$ cat config.mk
export PLATFORM = ihp-sg13g2
export DESIGN_NAME = madam_bitreader_flat
export DESIGN_NICKNAME = d
export VERILOG_FILES = /design/src/rtl/madam_bitreader_if.sv /design/src/rtl/madam_bitreader.sv /design/src/flat_wrapper.sv
export SDC_FILE = /design/constraint.sdc
export NUM_CORES = 1
export LEC_CHECK = 0
export ABC_AREA = 1
export BUFFER_PORTS_ARGS = -buffer_cell sg13g2_buf_2
export CORE_MARGIN = 17
export CORE_UTILIZATION = 46
export CTS_CLUSTER_SIZE = 5
export DETAILED_ROUTE_END_ITERATION = 8
export PLACE_DENSITY = 0.75
export SLEW_MARGIN = 20
export SYNTH_ARGS = -nofsm -noshare
export SYNTH_HDL_FRONTEND = slang
export SYNTH_SLANG_ARGS = --single-unit
$ cat constraint.sdc
create_clock -name aclk -period 7.7 [get_ports aclk]
set_clock_uncertainty 0.2 [all_clocks]
set_input_delay 1.54 -clock aclk [delete_from_list [all_inputs] [get_ports aclk]]
set_output_delay 1.54 -clock aclk [all_outputs]
set_load 0.02 [all_outputs]
$ cat src/rtl/madam_bitreader_if.sv
// -----------------------------------------------------------------------------
// bitreader_pkg : operation encoding shared by the bit reader and its users.
// mem_if        : single-outstanding word request/response memory port.
//   slave  modport (bit reader side): drives req, addr, we, be, wdata;
//                                     samples gnt, rsp_valid, rsp_rdata, rsp_error.
//   master modport (memory side)    : the mirror image.
// -----------------------------------------------------------------------------
package bitreader_pkg;
  typedef enum logic [1:0] {
    BR_ATTACH = 2'd0,
    BR_SKIP   = 2'd1,
    BR_READ   = 2'd2,
    BR_NOP    = 2'd3
  } bitreader_op_e;
endpackage

interface mem_if #(
  parameter int ADDR_WIDTH = 32,
  parameter int DATA_WIDTH = 32
);
  logic                    req;
  logic [ADDR_WIDTH-1:0]   addr;
  logic                    we;
  logic [DATA_WIDTH/8-1:0] be;
  logic [DATA_WIDTH-1:0]   wdata;
  logic                    gnt;
  logic                    rsp_valid;
  logic [DATA_WIDTH-1:0]   rsp_rdata;
  logic                    rsp_error;

  modport slave (
    output req, addr, we, be, wdata,
    input  gnt, rsp_valid, rsp_rdata, rsp_error
  );

  modport master (
    input  req, addr, we, be, wdata,
    output gnt, rsp_valid, rsp_rdata, rsp_error
  );
endinterface

$ cat src/rtl/madam_bitreader.sv
// -----------------------------------------------------------------------------
// madam_bitreader
//   MSB-first bit-stream reader for the MADAM cel/PLUT decoder path.
//   ATTACH sets the stream origin from a byte address, SKIP advances the bit
//   position, READ returns the next 0..32 bits right-aligned on data_out.
//   Words are fetched on demand (one or two per READ, never prefetched).
//
// Ports
//   aclk, aresetn  clock (rising edge), asynchronous active-low reset
//   memory         mem_if.slave word-fetch port (read-only use)
//   addr_in        byte address for BR_ATTACH
//   bitrate_in     field width for BR_READ (values above 32 read 32 bits)
//   bitskip_in     bit count for BR_SKIP
//   req, op        level request and operation, sampled only when idle
//   ap_busy        high while an operation is in progress
//   data_out       result of the most recent completed BR_READ
// -----------------------------------------------------------------------------
module madam_bitreader
  import bitreader_pkg::*;
#(
  parameter int DATA_WIDTH = 32,  // only 32 is supported
  parameter int ADDR_WIDTH = 32
) (
  input  logic                  aclk,
  input  logic                  aresetn,
  mem_if.slave                  memory,
  input  logic [ADDR_WIDTH-1:0] addr_in,
  input  logic [DATA_WIDTH-1:0] bitrate_in,
  input  logic [DATA_WIDTH-1:0] bitskip_in,
  input  logic                  req,
  input  bitreader_op_e         op,
  output logic                  ap_busy,
  output logic [DATA_WIDTH-1:0] data_out
);

  typedef enum logic [2:0] {
    S_IDLE, S_FETCH0, S_WAIT0, S_FETCH1, S_WAIT1, S_DONE
  } state_e;

  state_e                r_state;
  state_e                w_next;
  logic                  r_busy;
  logic [ADDR_WIDTH-1:0] r_base;
  logic [31:0]           r_bitpos;
  logic [5:0]            r_n;        // clamped field width, 0..32
  logic [ADDR_WIDTH-1:0] r_addr;
  logic [31:0]           r_w0;
  logic [31:0]           r_data_out;

  logic [5:0]            w_req_n;
  logic [4:0]            w_off;
  logic                  w_need1;
  logic [31:0]           w_rdata;
  logic [31:0]           w_word0;
  logic [31:0]           w_word1;
  logic [31:0]           w_hi;
  logic [31:0]           w_field;
  logic [31:0]           w_pos_adv;

  assign w_req_n   = (bitrate_in >= 32'd32) ? 6'd32 : bitrate_in[5:0];
  assign w_off     = r_bitpos[4:0];
  assign w_need1   = ({2'b00, w_off} + {1'b0, r_n}) > 7'd32;
  assign w_rdata   = memory.rsp_error ? 32'd0 : memory.rsp_rdata;
  assign w_pos_adv = r_bitpos + {26'd0, r_n};

  // The word arriving this cycle is used directly, so extraction happens on
  // the same edge that enters DONE. w1 is zero when only one word was needed.
  assign w_word0 = (r_state == S_WAIT0) ? w_rdata : r_w0;
  assign w_word1 = (r_state == S_WAIT1) ? w_rdata : 32'd0;
  // Upper half of {w0,w1} << off; a shift by 32 yields 0 when off == 0.
  assign w_hi    = (w_word0 << w_off) | (w_word1 >> (6'd32 - {1'b0, w_off}));
  assign w_field = w_hi >> (6'd32 - r_n);

  always_comb begin
    // NOTE: every combinational output gets a default first so no path can
    // leave it unassigned and infer a latch.
    w_next = r_state;
    unique case (r_state)
      S_IDLE: begin
        if (req) begin
          if (op == BR_READ && w_req_n != 6'd0) w_next = S_FETCH0;
          else                                  w_next = S_DONE;
        end
      end
      S_FETCH0: if (memory.gnt)       w_next = S_WAIT0;
      S_WAIT0:  if (memory.rsp_valid) w_next = w_need1 ? S_FETCH1 : S_DONE;
      S_FETCH1: if (memory.gnt)       w_next = S_WAIT1;
      S_WAIT1:  if (memory.rsp_valid) w_next = S_DONE;
      S_DONE:                         w_next = S_IDLE;
      default:                        w_next = S_IDLE;
    endcase
  end

  always_ff @(posedge aclk or negedge aresetn) begin
    if (!aresetn) begin
      r_state    <= S_IDLE;
      r_busy     <= 1'b0;
      r_base     <= '0;
      r_bitpos   <= '0;
      r_n        <= '0;
      r_addr     <= '0;
      r_w0       <= '0;
      r_data_out <= '0;
    end else begin
      // NOTE: state registers use non-blocking assignment so every register
      // samples pre-edge values regardless of statement order.
      r_state <= w_next;
      r_busy  <= (w_next != S_IDLE);
      unique case (r_state)
        S_IDLE: begin
          if (req) begin
            unique case (op)
              BR_ATTACH: begin
                r_base   <= {addr_in[ADDR_WIDTH-1:2], 2'b00};
                r_bitpos <= {27'd0, addr_in[1:0], 3'b000};
              end
              BR_SKIP: r_bitpos <= r_bitpos + bitskip_in;
              BR_READ: begin
                r_n    <= w_req_n;
                r_addr <= r_base + {3'd0, r_bitpos[31:5], 2'b00};
                if (w_req_n == 6'd0) r_data_out <= '0;
              end
              default: ;
            endcase
          end
        end
        S_WAIT0: begin
          if (memory.rsp_valid) begin
            r_w0 <= w_rdata;
            if (w_need1) begin
              r_addr <= r_addr + 32'd4;
            end else begin
              r_data_out <= w_field;
              r_bitpos   <= w_pos_adv;
            end
          end
        end
        S_WAIT1: begin
          if (memory.rsp_valid) begin
            r_data_out <= w_field;
            r_bitpos   <= w_pos_adv;
          end
        end
        default: ;
      endcase
    end
  end

  // Address is held through FETCH and WAIT so a responder may decode rdata
  // combinationally from it; it reads as zero whenever no access is in flight.
  assign memory.req   = (r_state == S_FETCH0) || (r_state == S_FETCH1);
  assign memory.addr  = (r_state == S_FETCH0 || r_state == S_WAIT0 ||
                         r_state == S_FETCH1 || r_state == S_WAIT1) ? r_addr : '0;
  assign memory.we    = 1'b0;
  assign memory.be    = 4'hF;
  assign memory.wdata = '0;

  assign ap_busy  = r_busy;
  assign data_out = r_data_out;

endmodule

$ cat src/flat_wrapper.sv
// flat-port wrapper written by rule: the top's interface ports become plain ports
module madam_bitreader_flat import bitreader_pkg::*;
#(
  parameter int DATA_WIDTH = 32,                         
  parameter int ADDR_WIDTH = 32
)
  (aclk, aresetn, addr_in, bitrate_in, bitskip_in, req, op, ap_busy, data_out, memory_req, memory_addr, memory_we, memory_be, memory_wdata, memory_gnt, memory_rsp_valid, memory_rsp_rdata, memory_rsp_error);
  mem_if #(.ADDR_WIDTH(ADDR_WIDTH), .DATA_WIDTH(DATA_WIDTH)) memory_i ();
  input  logic aclk;
  input  logic aresetn;
  input  logic [ADDR_WIDTH-1:0] addr_in;
  input  logic [DATA_WIDTH-1:0] bitrate_in;
  input  logic [DATA_WIDTH-1:0] bitskip_in;
  input  logic req;
  input  bitreader_op_e op;
  output logic ap_busy;
  output logic [DATA_WIDTH-1:0] data_out;
  output wire logic [$bits(memory_i.req)-1:0] memory_req;
  output wire logic [$bits(memory_i.addr)-1:0] memory_addr;
  output wire logic [$bits(memory_i.we)-1:0] memory_we;
  output wire logic [$bits(memory_i.be)-1:0] memory_be;
  output wire logic [$bits(memory_i.wdata)-1:0] memory_wdata;
  input wire logic [$bits(memory_i.gnt)-1:0] memory_gnt;
  input wire logic [$bits(memory_i.rsp_valid)-1:0] memory_rsp_valid;
  input wire logic [$bits(memory_i.rsp_rdata)-1:0] memory_rsp_rdata;
  input wire logic [$bits(memory_i.rsp_error)-1:0] memory_rsp_error;
  assign memory_req = memory_i.req;
  assign memory_addr = memory_i.addr;
  assign memory_we = memory_i.we;
  assign memory_be = memory_i.be;
  assign memory_wdata = memory_i.wdata;
  assign memory_i.gnt = memory_gnt;
  assign memory_i.rsp_valid = memory_rsp_valid;
  assign memory_i.rsp_rdata = memory_rsp_rdata;
  assign memory_i.rsp_error = memory_rsp_error;
  madam_bitreader #(.DATA_WIDTH(DATA_WIDTH), .ADDR_WIDTH(ADDR_WIDTH)) u_core (.aclk(aclk), .aresetn(aresetn), .memory(memory_i), .addr_in(addr_in), .bitrate_in(bitrate_in), .bitskip_in(bitskip_in), .req(req), .op(op), .ap_busy(ap_busy), .data_out(data_out));
endmodule
==> results of run 1 <==
## kinds of logic (layout without fill, tap and decap cells)
group                  after synthesis  in the layout  synth area share [%]
AO/OA/AOI/OAI                      654            654                  21.6
XOR/XNOR                            30             30                  1.50
buffers and inverters              520            771                  11.9
flip-flops                         166            166                  28.0
multiplexers                        66             66                  4.13
other                                2             39                0.0501
AND/OR/NAND/NOR                   1171           1171                  32.7
## critical path, delay by kind of cell
kind	cells	cell delay [ns]
buffers and inverters	2	0.12
AOI/OAI and AO/OA	2	0.19
and+or+nand+nor	33	2.80
## worst min-delay path by stage
stage / startpoint / end / slack (ns)
6_report: u_core.data_out[21] / u_core.data_out[21] / 0.09
5_1_grt: u_core.data_out[0] / u_core.data_out[0] / 0.11
4_1_cts: u_core.data_out[29] / u_core.data_out[29] / 0.09
3_5_place_dp: u_core.data_out[29] / u_core.data_out[29] / 0.08
3_3_place_gp: u_core.data_out[21] / u_core.data_out[21] / 0.08
2_1_floorplan: u_core.r_addr[6] / u_core.r_addr[6] / 0.08
## flip-flops by register name (all words and copies together), names as in the netlist
name,count
u_core.r_n,6
u_core.r_state,3
u_core.ap_busy,1
u_core.r_bitpos,32
u_core.r_w0,32
u_core.r_base,30
u_core.r_addr,30
u_core.data_out,32
## through the flow
step	std cells	setup WS, ns	hold slack, ns
floorplan	2646	3.44	0.0784
global placement	2842	2.98	0.0786
detailed placement	2842	2.79	0.0804
CTS	2897	3.20	0.0895
global route	2897	2.71	0.109
finish	2897	3.10	0.0863
## cell type report
type	instances	area, µm²
clock buffers	49	1500
clock inverters	6	32.7
fillers	3739	29200
inverters	306	1700
multi-input cells	1921	17400
flip-flops and latches	166	8130
tie cells	39	283
repair buffers	410	3340
## per-layer routing
metal	GRT usage, %	vias to the layer above	part of all wire (%)
Metal2	26.7	8327	46
Metal5	0	-	0.095
Metal4	0.559	11	6.1
Metal3	19.8	691	47
Metal1	-	9097	-
## placed cells by master, fill, tap and decap left out, types with 10 or more instances in the layout
cell type,Yosys,routed
a21o_1,27,27
a21oi_1,303,303
a221oi_1,22,22
a22oi_1,59,59
and2_1,15,15
buf_1,194,211
buf_16,2,16
buf_2,8,199
buf_8,5,33
dfrbpq_1,166,166
inv_1,288,294
inv_2,17,17
mux2_1,66,66
nand2_1,510,510
nand2_2,16,16
nand2b_1,85,85
nand3_1,116,116
nand3b_1,36,36
nor2_1,278,278
nor2_2,11,11
nor2b_1,48,48
nor3_1,26,26
o21ai_1,240,240
tielo,1,35
xnor2_1,20,20
xor2_1,10,10
==> reports/results.tsv, run 1 <==
stage	metric	value	unit
worst_setup_path	critPathCapture	u_core.r_bitpos[31]	
timing	setup_tns	0	ns
final_layout	fin_util	52.6	%
routing	vias	18100	
clocking	postCtsHoldBufs	0	
floorplanning	rows	65	
timing	rsz0062_at_grt	false	
final_layout	drive_gt1_share	10.5	%
floorplanning	start_util	47.1	%
worst_setup_path	critPathMostFrequentCell	nand2_1	
flow_run	drv_cap	0	
clocking	cts_made_buffers	49	
run_status	violations	fanout limit	
worst_setup_path	reg2reg_setup_slack	3.58	ns
clocking	cts_resized	0	
worst_setup_path	startpoint	bitskip_in[0]	
routing	drc	0	
worst_setup_path	max_stage_delay	0.13	ns
floorplanning	die-area	81300	µm²
clocking	cts_tree	done	
timing	drv_slew	0	
run_status	status	finished with violations	
floorplanning	n_tap_cell	0	
final_layout	antenna_cells	0	
routing	first_pass_iters	5	
worst_setup_path	rr_worst_depth	30	
worst_setup_path	worst_setup_path_start_kind	input pin	
logic_synthesis	yosysSeqAreaShare	28.0	%
global_route	grt_pass1_wl	114000	µm
timing	max-slew-margin-rel	68.2	%
routing	route.metal3.wl	34800	µm
clocking	cts_root_buf	buf_8	
floorplanning	coreArea	61600	µm²
logic_synthesis	synth_cell_types	38	
place	gp_congestion	0.560	
timing	fmax	0.218	GHz
final_layout	final_cell_area	32400	µm²
logic_synthesis	syn_inst	2609	
worst_setup_path	r2r_start	u_core.r_bitpos[1]	
floorplanning	die_h	285	µm
timing	fanout_violations	1	
worst_setup_path	cp_slowest_cell	nand3_1	
hold_path	min_path_type	flip-flop to flip-flop	
routing	wl_metal2	34100	µm
logic_synthesis	ys_top_cells_by_count	510 x nand2_1, 303 x a21oi_1, 288 x inv_1, 278 x nor2_1, 240 x o21ai_1	
logic_synthesis	syn_avg_cell_area	11.1	µm²
worst_setup_path	path_class	input pin to flip-flop	
logic_synthesis	yosysWarningCount	1	
worst_setup_path	cp_max_fo	4	
floorplanning	dieWidth	285	µm
logic_synthesis	yosysMostFrequentCell	nand2_1	
worst_setup_path	r2r_end	u_core.r_bitpos[31]	
place	portBuffers	199	
logic_synthesis	synth_seq_cells	166	
clocking	ctsLongestPathBuffers	3	
global_route	grt_usage	11.6	%
logic_synthesis	yosysTopAreaCellShare	28.0	%
routing	ant_nets	0	
clocking	cts-htree-levels	5	
hold_path	whs_path_depth	2	
routing	wl_per_cell	25.4	µm
clocking	cts_setup_buffers	0	
routing	routed_via_density	6.26	
place	dp_hpwl	60700	µm
timing	period_minus_slack	4.60	ns
logic_synthesis	yosysTopAreaCell	dfrbpq_1	
routing	routed_wl	73400	µm
routing	drt_iter0_markers	1289	
global_route	grt_overflow	0	
global_route	grt_max_degree	17	
global_route	grt_antenna_before_repair	0	
timing	worst_pin_slew	0.796	ns
timing	finalHoldViolCount	0	
timing	setup_violations	0	
worst_setup_path	cp.arrival	4.65	ns
place	placed_area	30800	µm²
routing	wl_metal4	4450	µm
timing	fin_crit_sh	59.7	%
clocking	clk_latency	0.38	ns
logic_synthesis	synth-main-ff-cell	dfrbpq_1	
worst_setup_path	worst_ep_required_time	7.76	ns
worst_setup_path	endpoint_kind	flip-flop	
clocking	cts.clk_slew.worst_paths	0.03	ns
logic_synthesis	synth_area_leaders	dfrbpq_1 28%, nand2_1 13%, a21oi_1 9.5%	
global_route	grt_pass1_vias	17800	
logic_synthesis	netlist_area	29000	µm²
clocking	cts.sinks	166	
final_layout	final_nets	3029	
final_layout	syn2layout_area_growth	11.7	%
floorplanning	pin_count	239	
Power of run 1 is left out: the tool's default activity adds up to more than one toggle a clock period on the data nets, which glitch-free logic cannot reach.
==> run 2, diff against run 1 <==
--- a/config.mk
+++ b/config.mk
@@ -11,7 +11,7 @@
 export CORE_UTILIZATION = 46
 export CTS_CLUSTER_SIZE = 5
 export DETAILED_ROUTE_END_ITERATION = 8
-export PLACE_DENSITY = 0.75
+export PLACE_DENSITY = 0.77
 export SLEW_MARGIN = 20
 export SYNTH_ARGS = -nofsm -noshare
 export SYNTH_HDL_FRONTEND = slang
==> constraint.sdc (replaced) <==
create_clock -name aclk -period 4.2 [get_ports aclk]
set_clock_uncertainty 0.2 [all_clocks]
set_input_delay 0.84 -clock aclk [delete_from_list [all_inputs] [get_ports aclk]]
set_output_delay 0.84 -clock aclk [all_outputs]
set_load 0.02 [all_outputs]
==> run 2 against run 1 <==
Net effect:
- the flow still finishes with violations (fanout limit)
- non-clock buffer count is 14 higher
- via count is 0.13% lower
- core utilization is 0.23 points higher
- worst setup slack worse by 2.8 ns
- sequential cell count stayed put
==> reports/results.tsv, run 2 (synthesis results as in run 1) <==
stage	metric	value	unit
clocking	ctsLongestPathBuffers	3	
power	power_density	400	nW/µm²
global_route	gr-max-usage-layer	Metal2	
global_route	grt_pass1_vias	17600	
final_layout	fin_cells	2911	
power	p_leak	1960	nW
place	placed_cells	2845	
timing	setup_violations	0	
worst_setup_path	cp.arrival	3.97	ns
clocking	cts.sinks	166	
hold_path	min_to	u_core.data_out[3]	
routing	wl_metal2	34800	µm
worst_setup_path	worst_setup_path_start_kind	flip-flop	
final_layout	num-fill-cells	3706	
final_layout	antenna_cells	0	
floorplanning	start_util	47.1	%
final_layout	most-common-layout-cells	507 x nand2_1, 301 x a21oi_1, 294 x inv_1	
global_route	grt_pass1_wl	112000	µm
clocking	cts_tree	done	
routing	drc	0	
global_route	metal2_usage	27.0	%
worst_setup_path	r2r_end	u_core.r_bitpos[31]	
routing	routed_via_density	6.22	
hold_path	min_path_type	flip-flop to flip-flop	
flow_run	drv_cap	0	
clocking	cts.clk_slew.worst_paths	0.03	ns
global_route	grt_antenna_before_repair	0	
floorplanning	rows	65	
timing	fanout_violations	1	
power	power.total	13.0	mW
power	power.internal	7.05	mW
power	p_clk_share	13.2	%
timing	finalHoldViolCount	0	
routing	vias	18100	
floorplanning	die-area	81300	µm²
worst_setup_path	max_stage_delay	0.22	ns
final_layout	syn2layout_area_growth	12.1	%
floorplanning	die_h	285	µm
routing	routed_wl	72900	µm
routing	first_pass_iters	5	
routing	drt_iter0_markers	1394	
final_layout	final_nets	3043	
final_layout	final_cell_area	32500	µm²
routing	wl_metal4	4330	µm
routing	ant_nets	0	
power	seqPwrFrac	26.6	%
global_route	grt_max_degree	17	
place	gp_congestion	0.538	
timing	layout_setup_ws	0.289	ns
timing	fin_crit_sh	93.1	%
worst_setup_path	endpoint_kind	flip-flop	
worst_setup_path	crit_buf_inv	1	
timing	worst_pin_slew	0.427	ns
worst_setup_path	critPathTopFamily	simple AND/OR/NAND/NOR gates	
power	irDropWorstVdd	19.5	mV
place	portBuffers	199	
global_route	use_metal4	0.453	%
final_layout	final_common_cell	nand2_1	
run_status	violations	fanout limit	
clocking	cts_made_buffers	49	
hold_path	hold_start	u_core.data_out[3]	
global_route	grt_usage	11.4	%
power	swShare	45.8	%
floorplanning	dieWidth	285	µm
worst_setup_path	rr_worst_depth	30	
timing	period_minus_slack	3.91	ns
worst_setup_path	worst_ep_required_time	4.26	ns
power	p_comb_share	60.2	%
floorplanning	coreArea	61600	µm²
place	placed_area	30900	µm²
worst_setup_path	r2r_start	u_core.r_bitpos[1]	
worst_setup_path	reg2reg_setup_slack	0.29	ns
routing	wl_per_cell	25.0	µm
run_status	status	finished with violations	
routing	route.metal3.wl	33700	µm
worst_setup_path	cp_slowest_cell	dfrbpq_2	
place	dp_hpwl	60000	µm
timing	fmax	0.256	GHz
timing	max-slew-margin-rel	83.0	%
worst_setup_path	cp_max_fo	6	
global_route	use_metal3	19.2	%
final_layout	drive_gt1_share	10.8	%
power	p_sw	5.96	mW
place	place_ws	-0.0426	ns
clocking	cts-htree-levels	5	
worst_setup_path	critPathMostFrequentCell	nand2_2	
floorplanning	pin_count	239	
worst_setup_path	crit_cells	30	
worst_setup_path	path_class	flip-flop to flip-flop	
hold_path	whs_path_depth	2	
global_route	grt_overflow	0	
clocking	cts_root_buf	buf_8	
clocking	clk_latency	0.38	ns
timing	drv_slew	0	
floorplanning	n_tap_cell	0	
[run 2: layout make-up]
cell class              instances  area [µm²]  area share (%)
clock inverters                 6        32.7           0.100
repair buffers                424        3440            10.6
tie cells                      39         283           0.870
inverters                     306        1700            5.23
clock buffers                  49        1500            4.62
flip-flops and latches        166        8140            25.0
multi-input cells            1921       17400            53.6
[run 2: power groups by stage]
stage          sequential (mW)  clock [mW]  combinational (mW)
2_1_floorplan             3.35           0                5.78
3_3_place_gp              3.45           0                7.43
3_5_place_dp              3.47           0                7.61
4_1_cts                   3.46        1.71                7.66
5_1_grt                   3.52        1.79                8.71
6_report                  3.46        1.71                7.83
[run 2: worst max-delay path by stage]
stage / startpoint / endpoint
after floorplan: bitskip_in[0] / u_core.r_bitpos[30]
after global placement: bitskip_in[0] / u_core.r_bitpos[30]
after detailed placement: bitskip_in[0] / u_core.r_bitpos[30]
after CTS: u_core.r_bitpos[1] / u_core.r_bitpos[31]
after global routing: u_core.r_bitpos[1] / u_core.r_bitpos[31]
final: u_core.r_bitpos[1] / u_core.r_bitpos[31]
[run 2: metrics by stage]
stage | TNS (ns) | hold slack [ns] | util, %
after floorplan | 0 | 0.0784 | -
after global placement | 0 | 0.0803 | 50.1
after detailed placement | -0.0426 | 0.0816 | 50.1
after CTS | 0 | 0.0920 | 52.6
after global routing | -0.0519 | 0.108 | 52.8
final | 0 | 0.0877 | 52.8
[run 2: per-layer routing]
metal	vias to the layer above	part of all wire (%)
Metal4	9	5.9
Metal3	686	46
Metal2	8271	48
Metal5	-	0.052
Metal1	9136	-
[run 2: what timing repair did]
item | in CTS | in global routing
resized for setup | 0 | 10
hold buffers | 0 | 0
endpoints found under the setup margin | 0 | 5
endpoints found under the hold margin | 0 | 0
setup buffers | 0 | 11
[run 2: tightest hold or removal path, delay by kind of cell, from the launching register on]
family / cells / cell delay, ns
AOI/OAI and AO/OA: 1 / 0.04
DFF: 1 / 0.17
and+or+nand+nor: 1 / 0.04
Note: power is estimated with default switching activity, not from simulation.
